File: config.mk
export PLATFORM = asap7
export DESIGN_NAME = led_pattern_timer
export DESIGN_NICKNAME = d
export VERILOG_FILES = /design/src/rtl/led_pattern_timer.sv
export SDC_FILE = /design/constraint.sdc
export NUM_CORES = 1
export LEC_CHECK = 0
export BUFFER_PORTS_ARGS = -buffer_cell BUFx2_ASAP7_75t_R
export CORE_ASPECT_RATIO = 1.25
export CORE_MARGIN = 2.5
export CORE_UTILIZATION = 50
export CORNER = BC
export CTS_CLUSTER_SIZE = 25
export DETAILED_ROUTE_END_ITERATION = 6
export PLACE_DENSITY = 0.69
export SYNTH_ARGS = -nofsm -noshare
export SYNTH_HDL_FRONTEND = slang
export SYNTH_SLANG_ARGS = --single-unit
File: constraint.sdc
# times in ps, capacitances in fF
create_clock -name clk -period 668 [get_ports clk]
set_input_delay 0 -clock clk [delete_from_list [all_inputs] [get_ports clk]]
set_output_delay 0 -clock clk [all_outputs]
set_load 2 [all_outputs]
File: src/rtl/led_pattern_timer.sv
// Multi-channel LED driver: shared tick prescaler plus per-channel OFF/ON/BLINK/ONESHOT engines.
// Channels are reprogrammed through a single-cycle write port; all outputs are registered.
module led_pattern_timer #(
    parameter int CHANNELS   = 4,
    parameter int CLOCK_FREQ = 50_000_000,
    parameter int TICK_FREQ  = 1000,
    parameter int PERIOD_W   = 10,
    parameter int CH_W       = (CHANNELS > 1) ? $clog2(CHANNELS) : 1
) (
    input  logic                clk,
    input  logic                rst_n,
    input  logic                wr_en,
    input  logic [CH_W-1:0]     wr_ch,
    input  logic [1:0]          wr_mode,
    input  logic [PERIOD_W-1:0] wr_period,
    output logic                tick,
    output logic [CHANNELS-1:0] led,
    output logic [CHANNELS-1:0] done
);

    localparam int TICK_DIV = CLOCK_FREQ / TICK_FREQ;
    localparam int PRE_W    = $clog2(TICK_DIV) + 1;
    localparam logic [PRE_W-1:0] PRE_LAST = PRE_W'(TICK_DIV - 1);

    typedef enum logic [1:0] {
        MODE_OFF     = 2'd0,
        MODE_ON      = 2'd1,
        MODE_BLINK   = 2'd2,
        MODE_ONESHOT = 2'd3
    } mode_e;

    logic [PRE_W-1:0]    pre_cnt_r;
    logic [PRE_W-1:0]    pre_next_s;
    logic                tick_r;

    mode_e               mode_r   [CHANNELS];
    logic [PERIOD_W-1:0] period_r [CHANNELS];
    logic [PERIOD_W-1:0] cnt_r    [CHANNELS];
    logic [CHANNELS-1:0] led_r;
    logic [CHANNELS-1:0] done_r;

    mode_e               mode_s   [CHANNELS];
    logic [PERIOD_W-1:0] period_s [CHANNELS];
    logic [PERIOD_W-1:0] cnt_s    [CHANNELS];
    logic [CHANNELS-1:0] led_s;
    logic [CHANNELS-1:0] done_s;
    logic [CHANNELS-1:0] wr_hit_s;

    // Next prescaler count, wrapping at the last count of the divide ratio.
    always_comb begin
        if (pre_cnt_r == PRE_LAST) begin
            pre_next_s = {PRE_W{1'b0}};
        end else begin
            pre_next_s = pre_cnt_r + PRE_W'(1);
        end
    end

    // Free-running prescaler; tick is registered so it is high while the count sits at its last value.
    always_ff @(posedge clk or negedge rst_n) begin
        if (!rst_n) begin
            pre_cnt_r <= {PRE_W{1'b0}};
            tick_r    <= 1'b0;
        end else begin
            pre_cnt_r <= pre_next_s;
            tick_r    <= (pre_next_s == PRE_LAST);
        end
    end

    // Write decode; out-of-range channel indices match no channel and are dropped.
    always_comb begin
        wr_hit_s = {CHANNELS{1'b0}};
        for (int i = 0; i < CHANNELS; i++) begin
            wr_hit_s[i] = wr_en && (wr_ch == CH_W'(i));
        end
    end

    // Per-channel next state: a write takes priority over tick processing on the same channel.
    always_comb begin
        led_s  = led_r;
        done_s = {CHANNELS{1'b0}};
        for (int i = 0; i < CHANNELS; i++) begin
            mode_s[i]   = mode_r[i];
            period_s[i] = period_r[i];
            cnt_s[i]    = cnt_r[i];
            if (wr_hit_s[i]) begin
                mode_s[i]   = mode_e'(wr_mode);
                period_s[i] = wr_period;
                cnt_s[i]    = {PERIOD_W{1'b0}};
                led_s[i]    = (wr_mode != 2'd0);
            end else if (tick_r) begin
                case (mode_r[i])
                    MODE_OFF: begin
                        led_s[i] = 1'b0;
                    end
                    MODE_ON: begin
                        led_s[i] = 1'b1;
                    end
                    MODE_BLINK: begin
                        if (cnt_r[i] == period_r[i]) begin
                            cnt_s[i] = {PERIOD_W{1'b0}};
                            led_s[i] = ~led_r[i];
                        end else begin
                            cnt_s[i] = cnt_r[i] + PERIOD_W'(1);
                        end
                    end
                    MODE_ONESHOT: begin
                        // Expiry retires the channel to OFF so later ticks leave it dark.
                        if (cnt_r[i] == period_r[i]) begin
                            cnt_s[i]  = {PERIOD_W{1'b0}};
                            led_s[i]  = 1'b0;
                            mode_s[i] = MODE_OFF;
                            done_s[i] = 1'b1;
                        end else begin
                            cnt_s[i] = cnt_r[i] + PERIOD_W'(1);
                        end
                    end
                    default: begin
                        mode_s[i] = MODE_OFF;
                        led_s[i]  = 1'b0;
                    end
                endcase
            end else begin
                cnt_s[i] = cnt_r[i];
            end
        end
    end

    // Channel state and output registers.
    always_ff @(posedge clk or negedge rst_n) begin
        if (!rst_n) begin
            for (int i = 0; i < CHANNELS; i++) begin
                mode_r[i]   <= MODE_OFF;
                period_r[i] <= {PERIOD_W{1'b0}};
                cnt_r[i]    <= {PERIOD_W{1'b0}};
            end
            led_r  <= {CHANNELS{1'b0}};
            done_r <= {CHANNELS{1'b0}};
        end else begin
            for (int i = 0; i < CHANNELS; i++) begin
                mode_r[i]   <= mode_s[i];
                period_r[i] <= period_s[i];
                cnt_r[i]    <= cnt_s[i];
            end
            led_r  <= led_s;
            done_r <= done_s;
        end
    end

    assign tick = tick_r;
    assign led  = led_r;
    assign done = done_r;

endmodule

File: asap7_excerpts/config.mk
# Some lines of asap7/config.mk
# The design's config.mk overrides what is set with ?=.
export DONT_USE_CELLS          = *x1p*_ASAP7* *xp*_ASAP7*
export DONT_USE_CELLS          += SDF* ICG*
export IO_PLACER_H             ?= M4
export IO_PLACER_V             ?= M5
export PLACE_DENSITY ?= 0.60
export MIN_ROUTING_LAYER       ?= M2
export MIN_CLK_ROUTING_LAYER   ?= M4
export MAX_ROUTING_LAYER       ?= M7
File: asap7_excerpts/tech.lef
# Some lines of asap7/lef/asap7_tech_1x_201209.lef
LAYER M2
  TYPE ROUTING ;
  DIRECTION HORIZONTAL ;
  WIDTH 0.018 ;
  PITCH 0.045 0.036 ;
END M2
LAYER M3
  TYPE ROUTING ;
  DIRECTION VERTICAL ;
  PITCH 0.036 ;
  WIDTH 0.018 ;
END M3
LAYER M4
  TYPE ROUTING ;
  DIRECTION HORIZONTAL ;
  PITCH 0.048 ;
  WIDTH 0.024 ;
END M4
LAYER M5
  TYPE ROUTING ;
  DIRECTION VERTICAL ;
  PITCH 0.048 ;
  WIDTH 0.024 ;
END M5
LAYER M6
  TYPE ROUTING ;
  DIRECTION HORIZONTAL ;
  PITCH 0.064 ;
  WIDTH 0.032 ;
END M6
LAYER M7
  TYPE ROUTING ;
  DIRECTION VERTICAL ;
  PITCH 0.064 ;
  WIDTH 0.032 ;
  TYPE ROUTING ;
  DIRECTION VERTICAL ;
END M7
# Some lines of asap7/lef/asap7sc7p5t_28_R_1x_220121a.lef
SITE asap7sc7p5t
  CLASS CORE ;
  SIZE 0.054 BY 0.270 ;
END asap7sc7p5t
File: asap7_excerpts/setRC.tcl
# Some lines of asap7/setRC.tcl
# Resistance in kohm and capacitance in fF, per um of wire. Final timing uses extracted values instead.
set_layer_rc -layer M2 -resistance 4.62311E-02 -capacitance 1.84542E-01
set_layer_rc -layer M3 -resistance 3.63251E-02 -capacitance 1.53955E-01
set_layer_rc -layer M4 -resistance 2.03083E-02 -capacitance 1.89434E-01
set_layer_rc -layer M5 -resistance 1.93005E-02 -capacitance 1.71593E-01
set_layer_rc -layer M6 -resistance 1.18619E-02 -capacitance 1.76146E-01
set_layer_rc -layer M7 -resistance 1.25311E-02 -capacitance 1.47030E-01
set_wire_rc -signal -resistance 3.23151E-02 -capacitance 1.73323E-01
set_wire_rc -clock -resistance 5.13971E-02 -capacitance 1.44549E-01
File: asap7_excerpts/cells.lib
/* Parts of the Liberty data used for synthesis and timing (excerpt, values as in the source). It
   holds, for a selection of cell families, the type with the most total area after synthesis of the
   first run. Some cells of the worst setup path after synthesis of the first run are included.
   Delay tables are given for some arcs of that path, cut to the rows and columns near its slews and
   loads. All files have the units and conditions of the first. Other cells, attributes and tables
   are omitted. */
/* asap7/lib/NLDM/asap7sc7p5t_AO_RVT_FF_nldm_211120.lib.gz */
library (asap7sc7p5t_AO_RVT_FF_nldm_211120) {
  delay_model : table_lookup;
  capacitive_load_unit (1,ff);
  leakage_power_unit : "1pW";
  time_unit : "1ps";
  voltage_unit : "1V";
  input_threshold_pct_fall : 50;
  input_threshold_pct_rise : 50;
  nom_temperature : 0;
  nom_voltage : 0.77;
  output_threshold_pct_fall : 50;
  output_threshold_pct_rise : 50;
  slew_lower_threshold_pct_fall : 10;
  slew_lower_threshold_pct_rise : 10;
  slew_upper_threshold_pct_fall : 90;
  slew_upper_threshold_pct_rise : 90;
  operating_conditions (PVT_0P77V_0C) {
    process : 1;
    temperature : 0;
    voltage : 0.77;
  }
  cell (AO21x1_ASAP7_75t_R) {
    area : 0.08748;
    leakage_power () {
      value : 82.0151;
    }
    pin (Y) {
      direction : output;
      function : "(A1 * A2) + (B)";
    }
    pin (A1) {
      direction : input;
      capacitance : 0.620008;
    }
    pin (A2) {
      direction : input;
      capacitance : 0.634173;
    }
    pin (B) {
      direction : input;
      capacitance : 0.634463;
    }
  }
}
/* asap7/lib/NLDM/asap7sc7p5t_SIMPLE_RVT_FF_nldm_211120.lib.gz */
library (asap7sc7p5t_SIMPLE_RVT_FF_nldm_250407) {
  lu_table_template (delay_template_7x7) {
    variable_1 : input_net_transition;
    variable_2 : total_output_net_capacitance;
  }
  cell (AND4x2_ASAP7_75t_R) {
    area : 0.11664;
    pin (Y) {
      direction : output;
      function : "(A * B * C * D)";
      timing () {
        related_pin : "B";
        timing_sense : positive_unate;
        timing_type : combinational;
        cell_rise (delay_template_7x7) {
          index_1 ("5, 10");
          index_2 ("1.44, 2.88, 5.76");
          values ( \
            "25.0869, 28.3533, 33.6849", \
            "26.0284, 29.3006, 34.6245" \
          );
        }
      }
    }
    pin (A) {
      direction : input;
      capacitance : 0.656848;
    }
    pin (B) {
      direction : input;
      capacitance : 0.613642;
    }
    pin (C) {
      direction : input;
      capacitance : 0.611367;
    }
    pin (D) {
      direction : input;
      capacitance : 0.629098;
    }
  }
  cell (OR4x2_ASAP7_75t_R) {
    area : 0.11664;
    pin (Y) {
      direction : output;
      function : "(A) + (B) + (C) + (D)";
      timing () {
        related_pin : "D";
        timing_sense : positive_unate;
        timing_type : combinational;
        cell_fall (delay_template_7x7) {
          index_1 ("20, 40");
          index_2 ("1.44, 2.88, 5.76, 11.52");
          values ( \
            "33.878, 37.1541, 42.398, 50.9912", \
            "36.5125, 39.7872, 45.0362, 53.6431" \
          );
        }
      }
    }
    pin (A) {
      direction : input;
      capacitance : 0.656953;
    }
    pin (B) {
      direction : input;
      capacitance : 0.61397;
    }
    pin (C) {
      direction : input;
      capacitance : 0.611683;
    }
    pin (D) {
      direction : input;
      capacitance : 0.629715;
    }
  }
  cell (XOR2x2_ASAP7_75t_R) {
    area : 0.16038;
    cell_leakage_power : 157.72;
    leakage_power () {
      value : 157.72;
    }
    pin (Y) {
      direction : output;
      function : "(A * !B) + (!A * B)";
      timing () {
        related_pin : "B";
        timing_sense : non_unate;
        timing_type : combinational;
        cell_rise (delay_template_7x7) {
          index_1 ("10, 20");
          index_2 ("1.44, 2.88");
          values ( \
            "25.3921, 28.0178", \
            "28.3523, 30.9757" \
          );
        }
      }
    }
    pin (A) {
      direction : input;
      capacitance : 0.995826;
    }
    pin (B) {
      direction : input;
      capacitance : 1.08174;
    }
  }
}
/* asap7/lib/NLDM/asap7sc7p5t_SEQ_RVT_FF_nldm_220123.lib */
library (asap7sc7p5t_SEQ_RVT_FF_nldm_220123) {
  lu_table_template (delay_template_7x7) {
    variable_1 : input_net_transition;
    variable_2 : total_output_net_capacitance;
  }
  cell (DFFASRHQNx1_ASAP7_75t_R) {
    area : 0.37908;
    leakage_power () {
      value : 190.671;
    }
    pin (QN) {
      direction : output;
      function : "IQN";
      timing () {
        related_pin : "CLK";
        timing_sense : non_unate;
        timing_type : rising_edge;
        cell_fall (delay_template_7x7) {
          index_1 ("5, 10");
          index_2 ("1.44, 2.88, 5.76, 11.52");
          values ( \
            "40.4407, 46.7566, 56.3899, 71.9257", \
            "41.9779, 48.2945, 57.9249, 73.4601" \
          );
        }
      }
    }
    pin (CLK) {
      direction : input;
      capacitance : 0.503152;
    }
    pin (D) {
      direction : input;
      capacitance : 0.623429;
    }
    pin (RESETN) {
      direction : input;
      capacitance : 0.802909;
    }
    pin (SETN) {
      direction : input;
      capacitance : 1.16446;
    }
    ff (IQN,IQNN) {
      clear : "!SETN";
      clocked_on : "CLK";
      next_state : "!D";
      preset : "!RESETN";
    }
  }
}
======== Word level (Yosys, flattened, before mapping) ========
Index checks and enable logic that the tools add are counted.
word-level totals
  word-level logic and storage cells ...... 168
  register bits after elaboration ......... 114
cells by class
  reduce and logical (&&, ||, !) cells .... 42
  bitwise operators ....................... 4
  muxes and demuxes ....................... 69
  equal/unequal tests ..................... 29
  add/sub/neg operators ................... 5
operators with widths
  kind                     count
  $mux W10                 16
  $add A10 B1 Y10 const B  4
  $eq A10 B10 Y1           4
  $eq A17 B16 Y1 const B   2
  $reduce_bool A2 Y1       17
  $mux W1                  32
  $mux W2                  16
  $ne A3 B3 Y1 const B     8
  $reduce_and A3 Y1        8
  $eq A2 B2 Y1 const B     10
  $add A17 B1 Y17 const B  1
  $mux W17                 1
  $pmux W1 S4              4
  $eq A2 B1 Y1 const B     5
  $logic_not A2 Y1         5
  $reduce_and A2 Y1        4
  $reduce_or A2 Y1         4
  $logic_and A1 B1 Y1      4
  $not A1 Y1               4

======== Longest topological paths before layout ========
Gate-level depths: netlist of the first run.
  depth after elaboration ................. 5
  mapped depth ............................ 7

======== Worst setup path before layout of the first run ========
Ideal clock, no wire load.
  path type ............................... flip-flop to flip-flop
  start ................................... reg pre_cnt_r[0]
  end ..................................... reg tick_r, in the netlist tick
  data arrival time ....................... 222.7 ps
  path buffers ............................ 0
  setup slack ............................. 430.4 ps
  stages on the path, launching flop included .. 6
  clock period less this slack ............ 237.6 ps
  cells stage by stage .................... DFFASRHQNx1 OR5x2 OR4x2 OR4x1 XOR2x2 AND4x2
on the way
  cells in the longest elaborated chain, start to end .. 3
  elaborated cells between the ends (all ways) .. 4
  those cells by class .................... add/sub: 1; eq/ne: 2; mux: 1
RTL lines
  element                                            RTL line  text
  start, declared                                    32        logic [PRE_W-1:0] pre_cnt_r;
  start signal, assigned                             61        pre_cnt_r <= {PRE_W{1'b0}};
  start signal, assigned                             64        pre_cnt_r <= pre_next_s;
  $add A17 B1 Y17 or $eq A17 B16 Y1 (tied branches)  54, 51
  $mux W17 (*)                                       51        if (pre_cnt_r == PRE_LAST) begin
  $eq A17 B16 Y1 (*)                                 65        tick_r <= (pre_next_s == PRE_LAST);
  end signal, assigned                               65
  end, declared                                      34        logic tick_r;
Every way passes the cells marked *; elsewhere a longest branch is shown, timed or not.
A chain may end at the register's enable or synchronous reset.

======== Worst setup path in the final report of the first run ========
  start ................................... reg tick_r, in the netlist tick
  end ..................................... reg cnt_r[6] (netlist name)
on the way
  cells in the longest elaborated chain, start to end .. 2
RTL lines
  element                        RTL line  text
  $reduce_bool A2 Y1 (no line)   -
  $reduce_and A2 Y1 (no line)    -
  end signal, assigned by index  134       cnt_r[i] <= {PERIOD_W{1'b0}};
  end signal, assigned by index  142       cnt_r[i] <= cnt_s[i];
  end, declared                  38        logic [PERIOD_W-1:0] cnt_r [CHANNELS];
No other way between the ends.

======== The excerpt's cells in the synthesized netlist of the first run ========
instances and area
  cell type         count  area (µm²)
  DFFASRHQNx1       114    43.215
  XOR2x2            42     6.736
  AO21x1            59     5.161
  OR4x2             3      0.350
  AND4x2            1      0.117
  other types (33)  366    34.948
  total             585    90.527

======== Slew, load and delay along the worst setup path after synthesis of the first run ========
Ideal clock, no wire load.
launch
  path type ............................... flip-flop to flip-flop
  clock arrival at the launching flip-flop .. 0.0 ps
arcs
  cell type    timing arc  edge in and out  input transition (ps)  fanout  load (fF)  cell delay (ps)
  DFFASRHQNx1  CLK -> QN   rise -> fall     0.0                    7       5.40       53.7
  OR5x2        A -> Y      fall -> fall     38.8                   7       4.78       48.0
  OR4x2        D -> Y      fall -> fall     23.1                   5       3.98       39.6
  OR4x1        D -> Y      fall -> fall     19.0                   2       1.65       31.2
  XOR2x2       B -> Y      fall -> rise     15.1                   2       1.19       26.5
  AND4x2       B -> Y      rise -> rise     8.4                    1       0.62       23.9
end of the path
  data arrival time ....................... 222.7 ps
  data required time ...................... 653.1 ps
  setup slack ............................. 430.4 ps

==> impl_results.md, run 1 <==
- Post-synth top area cell: DFFASRHQNx1
- Seq pwr share: 0.335
- Die Y-Extent: 20.0 um
- CTS tree: done
- Mean post-synth cell area: 0.155 sq um
- Clock power share: 0.469
- Sw Ratio: 0.270
- Post-DP HPWL: 1210 um
- Synth area leaders: DFFASRHQNx1 48%, XOR2x2 7.4%, AO21x1 5.7%
- # clock sinks: 114
- Vias in the first global route: 5782
- Pwr Total: 698 uW
- Initial Util: 0.518
- CP delay by family, top: simple AND/OR/NAND/NOR gates
- Internal Pwr Total: 509 uW
- # rows: 54
- Fmax: 3.89 GHz
- H-Tree Depth: 4
- Area delta synth->final: 21.2%
- Synth top area share: 0.477
- Pleak: 0.0528 uW
- Clk pin slew, worst setup/hold paths: between 10 and 15 ps
- Die area: ~340 sq um
- Detailed-route wire length: 1760 um
- Max VDD drop: 1.99 mV
- WP data arrival: 303 ps
- WL/cell: 1.93 um
- Worst Path Required: 714 ps
- DRC viols: 0
- DR iter-0 viols: 258
- HP Class: in2reg
- Period utilization: 0.385
- CTS root buf: BUFx4
- Pre-antenna DRT Iters: 4
- Max Slew Vio Count: 0
- Worst Path Buf+Inv: 0
- Synth warn: 1
- Library cells used by synthesis: 38
- CP max stage cell: DFFASRHQNx1
- Ports: 26
- Pwr dens: between 6000 and 7000 nW/um^2
- CP max stage delay: 87 ps
- Share of layout cells above drive strength 1: 0.320
- Global-route wire length before repair: 2820 um
- Antenna Cells: 0
- Worst Tran Pin Value: 170 ps
- CORE AREA: 175 sq um
- CTS Buf Count: 17
- Logic pwr share: 0.195
- CP Cell Sequence: OR2x2 -> AO21x1 -> OR4x1 -> XOR2x2 -> AND2x2
- Gpl congestion: 0.575
- Gr usage total: 0.0633
- Pin count of the biggest net entering global routing: 90
- Hold Vio Cnt, Final: 0
- Gr ovfl total: 0
- Yosys reg bits: 114
- Nets@finish: 810
- Mapped Cells: 585
- Syn Std Cell Area: around 91 sq um
- FILL cells: 855
- Die width: 17.0 um
- Outcome: complete, no violations
- Via count: 6249
- Clk_skew: 4.38 ps
- Setup TNS: 0 ps
- R2R setup slack: 411 ps
- Critical Path End Type: register
- Critical path launch point type: register
- Post-DRT Antenna Nets: 0
- Buffer depth of the longest clock path: 2
- Crit path kind: reg2reg
- Buffers on Ports: 25
- Post-layout min period: 257 ps
- NetSw: ~190 uW
- DR vias/cell: 6.85
- RSZ-0062 raised after global routing: false
- Register area share after synthesis: 0.477
- Slew margin rel.: 0.470
- Later-pin clock latency in the skew report: 62 ps
- Final setup fails: 0
- CP max FO: 17
- Maxcap violations: 0
flip-flops by register name, indices dropped and copies added, names as in the netlist:
name and cells:
period_r 40, done 4, led 4, cnt_r 40, mode_r 8, tick 1
pre_cnt_r 17
cells by family (layout without fill, tap and decap cells):
kind of cell	count (synthesis)	in the layout	share of synthesized area
compound gates	127	127	0.160
simple gates	223	223	0.232
xor+xnor	50	50	0.0887
buf+inv	70	176	0.0417
other cells	1	114	0.000483
flops	114	114	0.477
worst min-delay path: stages:
cell,delay [ps]
BUFx2,10
BUFx2,16
NAND2x1,9
OR2x2,25
OA21x2,15
timing repair:
item                      in CTS  in global routing
hold buffers                  73                  1
setup buffers                  0                  0
resized for setup              0                  0
hold endpoints to repair     177                  3
per-layer routing:
layer	vias up	global-route usage	wire, um
M1	2333	-	-
M2	3500	0.130	616
M3	350	0.137	944
M4	64	0.0180	134
M5	2	0.0222	67
M6	0	0	0
M7	-	0	0
synth_stat cells (all sizes together):
master       n
NAND3        2
XNOR2        7
OAI21       14
AO221        7
AO22        12
OR5          8
AND2        26
AO32         3
NAND2       20
AND4         6
OR3         29
OA22         1
OR4         24
OA31         5
NOR3         4
AND5         4
OR2         15
BUF         24
TIEHI        1
AND3        29
AOI211       1
NOR2        56
INV         46
AO31         3
AOI221       3
OA211        5
DFFASRHQN  114
OA21        14
XOR2        43
AO21        59
cell usage in the layout, fill, tap and decap left out, types with 4 or more instances in the layout:
master	count
AO22x1	12
OA211x2	5
OA21x2	14
NOR3x1	4
OAI21x1	14
BUFx10	16
OR4x1	21
NAND2x1	20
XNOR2x2	7
NOR2x1	56
AND5x1	4
AO221x1	7
OR2x2	14
AO21x1	59
BUFx2	102
AND2x2	26
OA31x2	5
BUFx12	5
BUFx8	4
OR5x1	7
AND4x1	5
INVx1	46
XOR2x2	42
TIEHIx1	114
AND3x1	29
OR3x1	25
DFFASRHQNx1	114
stage by stage:
stage	area, sq um	hold WS, ps	setup slack, ps	utilization	std cells
floorplan	95.5	-16.9	430	-	698
global placement	98.8	21.6	418	0.565	808
detailed placement	98.8	21.7	416	0.565	808
CTS	110	0.380	413	0.627	911
global route	110	2.81	408	0.628	912
finish	110	4.84	411	0.628	912
power groups by stage:
| stage | Sequential [uW] | Combinational, uW | Clock (uW) |
|---|---|---|---|
| floorplan | 234 | 105 | 0 |
| global placement | 237 | 120 | 0 |
| detailed placement | 238 | 122 | 0 |
| CTS | 234 | 136 | 329 |
| global route | 236 | 142 | 339 |
| finish | 234 | 136 | 327 |
layout make-up:
cell class | count | area [sq um] | share of cell area
clock inverters | 1 | 0.0729 | 0.000664
flip-flops and latches | 114 | 43.2 | 0.394
inverters | 46 | 2.01 | 0.0183
tie cells | 114 | 4.99 | 0.0454
multi-input cells | 400 | 43.5 | 0.396
well taps | 108 | 3.15 | 0.0287
clock buffers | 29 | 5.45 | 0.0497
repair buffers | 100 | 7.36 | 0.0671
final timing paths:
| path | start | endpoint | cells after the start |
|---|---|---|---|
| max | tick$_DFF_PN0_ | cnt_r[6]$_DFFE_PN0P_ | 5 |
| min | wr_en | cnt_r[20]$_DFFE_PN0P_ | 5 |
| max reg2reg | tick$_DFF_PN0_ | cnt_r[6]$_DFFE_PN0P_ | 5 |
| min reg2reg | pre_cnt_r[16]$_DFF_PN0_ | pre_cnt_r[16]$_DFF_PN0_ | 1 |
| max in group asynchronous | rst_n | period_r[16]$_DFFE_PN0P_ | 7 |
| min in group asynchronous | rst_n | cnt_r[8]$_DFFE_PN0P_ | 6 |
No activity file was read; power rests on OpenSTA's default activity.
==> run 2, diff against run 1 <==
Settings changed: PLACE_DENSITY 0.69 to 0.71.
Clock period 668 ps to 220 ps, I/O delays scaled along.
==> run 2 against run 1 <==
- final cell count is 4.3% higher
- critical path depth stayed put
- sequential share of layout area is 1.2 points lower
- clock skew is 0.63 ps lower
- worst hold slack worse by 0.98 ps
- clock power grew to 3.1 times the previous value
- routed wire length is 2.6% higher
- sequential cell count stayed put
- combinational power grew to 3.1 times the previous value
- critical endpoint is now tick$_DFF_PN0_
==> impl_results.md, run 2 (same netlist as run 1, synthesis figures left out) <==
- Fin worst setup slack: ~1.2 ps
- CTS Buf Count: 17
- Worst Tran Pin Value: 165 ps
- Global-route wire length before repair: between 2000 and 3000 um
- DRC viols: 0
- CP max stage delay: 46 ps
- Later-pin clock latency in the skew report: 62 ps
- Pleak: 0.0580 uW
- Most frequent cells in the layout: 114 x DFFASRHQNx1, 114 x TIEHIx1, 101 x BUFx2, 59 x AO21x1, 56 x NOR2x1
- Sw Ratio: 0.280
- FILL cells: 849
- R2R setup slack: 1 ps
- Ports: 26
- Area delta synth->final: 25.1%
- Inst Count DP: 840
- Post-DP Area: 102 sq um
- Worst Path Buf+Inv: 0
- Initial Util: 0.518
- Critical R2R Launch: pre_cnt_r[1]$_DFF_PN0_
- CP delay by family, top: simple AND/OR/NAND/NOR gates
- Clock power share: 0.472
- CP Cell Sequence: OR5x2 -> OR4x2 -> OR4x1 -> XOR2x2 -> AND4x2
- Vias in the first global route: ~6000
- Die width: 17.0 um
- Antenna Cells: 0
- CORE AREA: 175 sq um
- CTS root buf: BUFx4
- Buffer depth of the longest clock path: 2
- Maxcap violations: 0
- # clock sinks: 114
- Share of layout cells above drive strength 1: 0.351
- R2r worst-path depth: 5
- Final setup fails: 0
- Stages on worst setup path: 5
- Hold Vio Cnt, Final: 0
- Setup TNS: 0 ps
- Crit path kind: reg2reg
- DR iter-0 viols: 186
- Max Slew Vio Count: 0
- CTS tree: done
- Outcome: complete, no violations
- Post-Layout Cell Count: 951
- HP Class: in2async
- Critical Path End Type: register
- Via count: 6399
- Pwr dens: 18900 nW/um^2
- Area of the multi-input gates: 43.5 sq um
- Fmax: roughly 4.6 GHz
- Pin count of the biggest net entering global routing: 80
- Design Area, Final: 113 sq um
- DP Worst Slack: ~2.4 ps
- Nets@finish: between 800 and 900
- Die Y-Extent: 20.0 um
- Clk pin slew, worst setup/hold paths: approximately 11 ps
- CP max FO: 5
- Post-DP HPWL: 1270 um
- Post-layout min period: 219 ps
- NetSw: 599 uW
- Die area: 341 sq um
- CP max stage cell: OR5x2
- RR Endpoint: tick$_DFF_PN0_
- Gr usage total: 0.0662
- Seq pwr share: 0.331
- WL/cell: 1.90 um
- Post-DRT Antenna Nets: 0
- Gr ovfl total: 0
- Period utilization: 0.994
- Register area: 43.2 sq um
- H-Tree Depth: 4
- Detailed-route wire length: 1810 um
- RSZ-0062 raised after global routing: true
- # rows: 54
- Logic pwr share: 0.197
- Clk_skew: 3.75 ps
- Pre-antenna DRT Iters: 4
- Critical path launch point type: register
- WP data arrival: 265 ps
- Max VDD drop: between 6 and 7 mV
- DR vias/cell: just under 7
- Top Registers: cnt_r (40), period_r (40), pre_cnt_r (17)
- Worst Path Required: about 270 ps
- Internal Pwr Total: about 1500 uW
- Slew margin rel.: 0.486
- Gpl congestion: 0.581
- Buffers on Ports: 25
-- run 2: routing by layer --
layer	vias to the layer above	wire (um)	track usage
M3	342	1010	0.147
M5	0	43	0.0174
M7	-	0	0
M2	3605	617	0.136
M1	2410	-	-
M4	42	137	0.0185
M6	0	0	0
-- run 2: power groups by stage --
stage,sequential [uW],clock (uW),combinational [uW]
2_1_floorplan,709,0,318
3_3_place_gp,718,0,370
3_5_place_dp,719,0,375
4_1_cts,709,1020,419
5_1_grt,714,1050,440
6_report,709,1010,422
-- run 2: worst max-delay path by stage --
| stage | start | to | slack [ps] |
|---|---|---|---|
| 2_1_floorplan | pre_cnt_r[0]$_DFF_PN0_ | tick$_DFF_PN0_ | -15 |
| 3_3_place_gp | pre_cnt_r[1]$_DFF_PN0_ | tick$_DFF_PN0_ | 4 |
| 3_5_place_dp | pre_cnt_r[2]$_DFF_PN0_ | tick$_DFF_PN0_ | 2 |
| 4_1_cts | pre_cnt_r[1]$_DFF_PN0_ | tick$_DFF_PN0_ | 1 |
| 5_1_grt | pre_cnt_r[1]$_DFF_PN0_ | tick$_DFF_PN0_ | -3 |
| 6_report | pre_cnt_r[1]$_DFF_PN0_ | tick$_DFF_PN0_ | 1 |
-- run 2: timing repair --
item / in CTS / in global routing
pin swaps: 3 / 1
setup buffers: 2 / 1
setup endpoints to repair: 1 / 2
hold buffers: 77 / 0
endpoints found under the hold margin: 179 / 0
-- run 2: final cells by class --
class,instances,area share
Clock buffer,26,0.0462
Clock inverter,5,0.00360
Inverter,46,0.0178
Multi-Input combinational cell,400,0.384
Sequential cell,114,0.382
Tap cell,108,0.0278
Tie cell,114,0.0440
Timing Repair Buffer,138,0.0949
-- run 2: worst reg2reg max path: cells and delay by family, from the launching register on --
family | cells | stage delay [ps]
flip-flops | 1 | 43
XOR/XNOR | 1 | 26
AND/OR/NAND/NOR | 4 | 135
-- run 2: through the flow --
stage               total power, uW   util  hold WS [ps]
floorplan                      1030      -         -16.9
global placement               1090  0.581          19.3
detailed placement             1090  0.581          19.5
CTS                            2140  0.647          4.11
global route                   2200  0.648          5.06
finish                         2140  0.648          3.87
==> run 3, diff against run 2 <==
Settings changed: PLACE_DENSITY 0.71 to 0.69.
Clock period 220 ps to 266 ps, I/O delays scaled along.
==> run 3 against run 2 <==
- worst setup slack improved by 23 ps
- non-clock buffer count is 25 lower
- sequential cell count unchanged
- sequential share of layout area up 0.94 points
- critical path type unchanged
- critical endpoint unchanged
==> impl_results.md, run 3 (same netlist as run 1, synthesis figures left out) <==
- Buffer depth of the longest clock path: 2
- M4 routed WL: 121 um
- CTS resizes: 0
- RSZ-0062 raised after global routing: false
- Setup TNS: 0 ps
- Pin count of the biggest net entering global routing: 39
- HP Class: in2reg
- Post-DP Area: 100 sq um
- Gr usage total: 0.0646
- Crit path kind: reg2reg
- WP data arrival: 288 ps
- Clk_skew: 4.02 ps
- M2 wire length: 638 um
- Maxcap violations: 0
- Critical Path End Type: register
- Fmax: slightly above 4 GHz
- Hold Vio Cnt, Final: 0
- Min-delay src: wr_ch[1]
- WL/cell: a little under 2 um
- Critical path launch point type: register
- Design Area, Final: 111 sq um
- Die Y-Extent: around 20 um
- Area delta synth->final: 22.1%
- WHS Path Cells: 4
- Post-DP HPWL: between 1000 and 1500 um
- Later-pin clock latency in the skew report: between 60 and 70 ps
- Slew margin rel.: 0.558
- Clk pin slew, worst setup/hold paths: 11 ps
- Pleak: 0.0539 uW
- Gr ovfl total: 0
- Outcome: complete, no violations
- Worst Path Required: 312 ps
- Gpl congestion: 0.582
- CTS root buf: BUFx4
- CP max FO: 7
- Post-layout min period: between 200 and 250 ps
- Final setup fails: 0
- # clock sinks: 114
- Pwr dens: 15400 nW/um^2
- Worst Tran Pin Value: 142 ps
- # rows: 54
- H-Tree Depth: 4
- Nets@finish: slightly above 800
- Detailed-route wire length: 1780 um
- Via count: 6264
- Period utilization: 0.910
- DRC viols: 0
- Antenna Cells: 0
- M3 WL: between 900 and 1000 um
- Vias in the first global route: about 5900
- Top Registers: cnt_r (40), period_r (40), pre_cnt_r (17)
- R2R setup slack: ~24 ps
- Initial Util: 0.518
- RR Endpoint: tick$_DFF_PN0_
- WHS Endpoint: cnt_r[20]$_DFFE_PN0P_
- Max VDD drop: 4.87 mV
- Max Slew Vio Count: 0
- Post-DRT Antenna Nets: 0
- Share of layout cells above drive strength 1: 0.332
- Most frequent cells in the layout: 114 x DFFASRHQNx1, 114 x TIEHIx1, 102 x BUFx2, 59 x AO21x1, 56 x NOR2x1
- Pre-antenna DRT Iters: 4
- DR iter-0 viols: 170
- DR vias/cell: 6.76
- Global-route wire length before repair: 2880 um
- Ports: 26
- R2r worst-path depth: 5
- Critical R2R Launch: pre_cnt_r[3]$_DFF_PN0_
- CTS Buf Count: 17
- CTS tree: done
- Die width: 17.0 um
- Die area: 341 sq um
- CORE AREA: approximately 170 sq um
- Buffers on Ports: 25
[run 3: changes by cell type in the layout (fill, tap and decap cells not counted)]
cell / change
BUFx8: -3
INVx5: +1
BUFx2: +1
BUFx12: -2
INVx4: -3
BUFx3: -22
INVx3: +4
[run 3: how the worst max path moves through the flow]
| stage | start | end | slack [ps] | cells past startpoint |
|---|---|---|---|---|
| after floorplan | pre_cnt_r[0]$_DFF_PN0_ | tick$_DFF_PN0_ | 28 | 5 |
| after global placement | pre_cnt_r[3]$_DFF_PN0_ | tick$_DFF_PN0_ | 33 | 5 |
| after detailed placement | pre_cnt_r[3]$_DFF_PN0_ | tick$_DFF_PN0_ | 29 | 5 |
| after CTS | pre_cnt_r[3]$_DFF_PN0_ | tick$_DFF_PN0_ | 25 | 5 |
| after global routing | pre_cnt_r[3]$_DFF_PN0_ | tick$_DFF_PN0_ | 22 | 5 |
| final | pre_cnt_r[3]$_DFF_PN0_ | tick$_DFF_PN0_ | 24 | 5 |
[run 3: through the flow]
step           hold WS, ps  utilization  cells  worst slack (ps)  power (uW)
4_1_cts               1.40        0.632    927              25.3        1700
5_1_grt               2.32        0.632    927              22.3        1750
3_5_place_dp          21.5        0.572    821              28.7         905
6_report              4.03        0.632    927              23.9        1700
2_1_floorplan        -16.9            -    698              28.4         849
3_3_place_gp          21.6        0.572    821              32.9         899
[run 3: final cells by class]
type | count | area [sq um]
tap | 108 | 3.15
clock buffer | 25 | 4.64
tie | 114 | 4.99
sequential | 114 | 43.2
multi-input combinational | 400 | 43.5
timing repair buffer | 113 | 8.50
fill | 876 | 64.3
clock inverter | 7 | 0.539
inverter | 46 | 2.01
[run 3: critical path: stages (launching register included)]
cell         delay, ps
DFFASRHQNx1         49
OR5x2               51
OR4x2               41
OR4x1               32
XOR2x2              27
AND4x2              24
[run 3: per-layer routing]
layer,GRT usage,share of wire,vias up
M1,-,-,2361
M3,0.139,0.54,324
M7,0,0,-
M4,0.0136,0.068,50
M5,0.0233,0.034,2
M2,0.137,0.36,3525
M6,0,0,2
[run 3: what timing repair did]
action,4_1_cts,5_1_grt
endpoints found under the hold margin,102,0
setup buffers,0,0
hold buffers,74,0
[run 3: where the power goes]
group | internal (uW) | switching (uW) | total [uW] | leakage [uW]
clock network | 491 | 280 | 771 | 0.00470
registers | 524 | 64.0 | 588 | 0.0123
logic | 191 | 152 | 343 | 0.0369
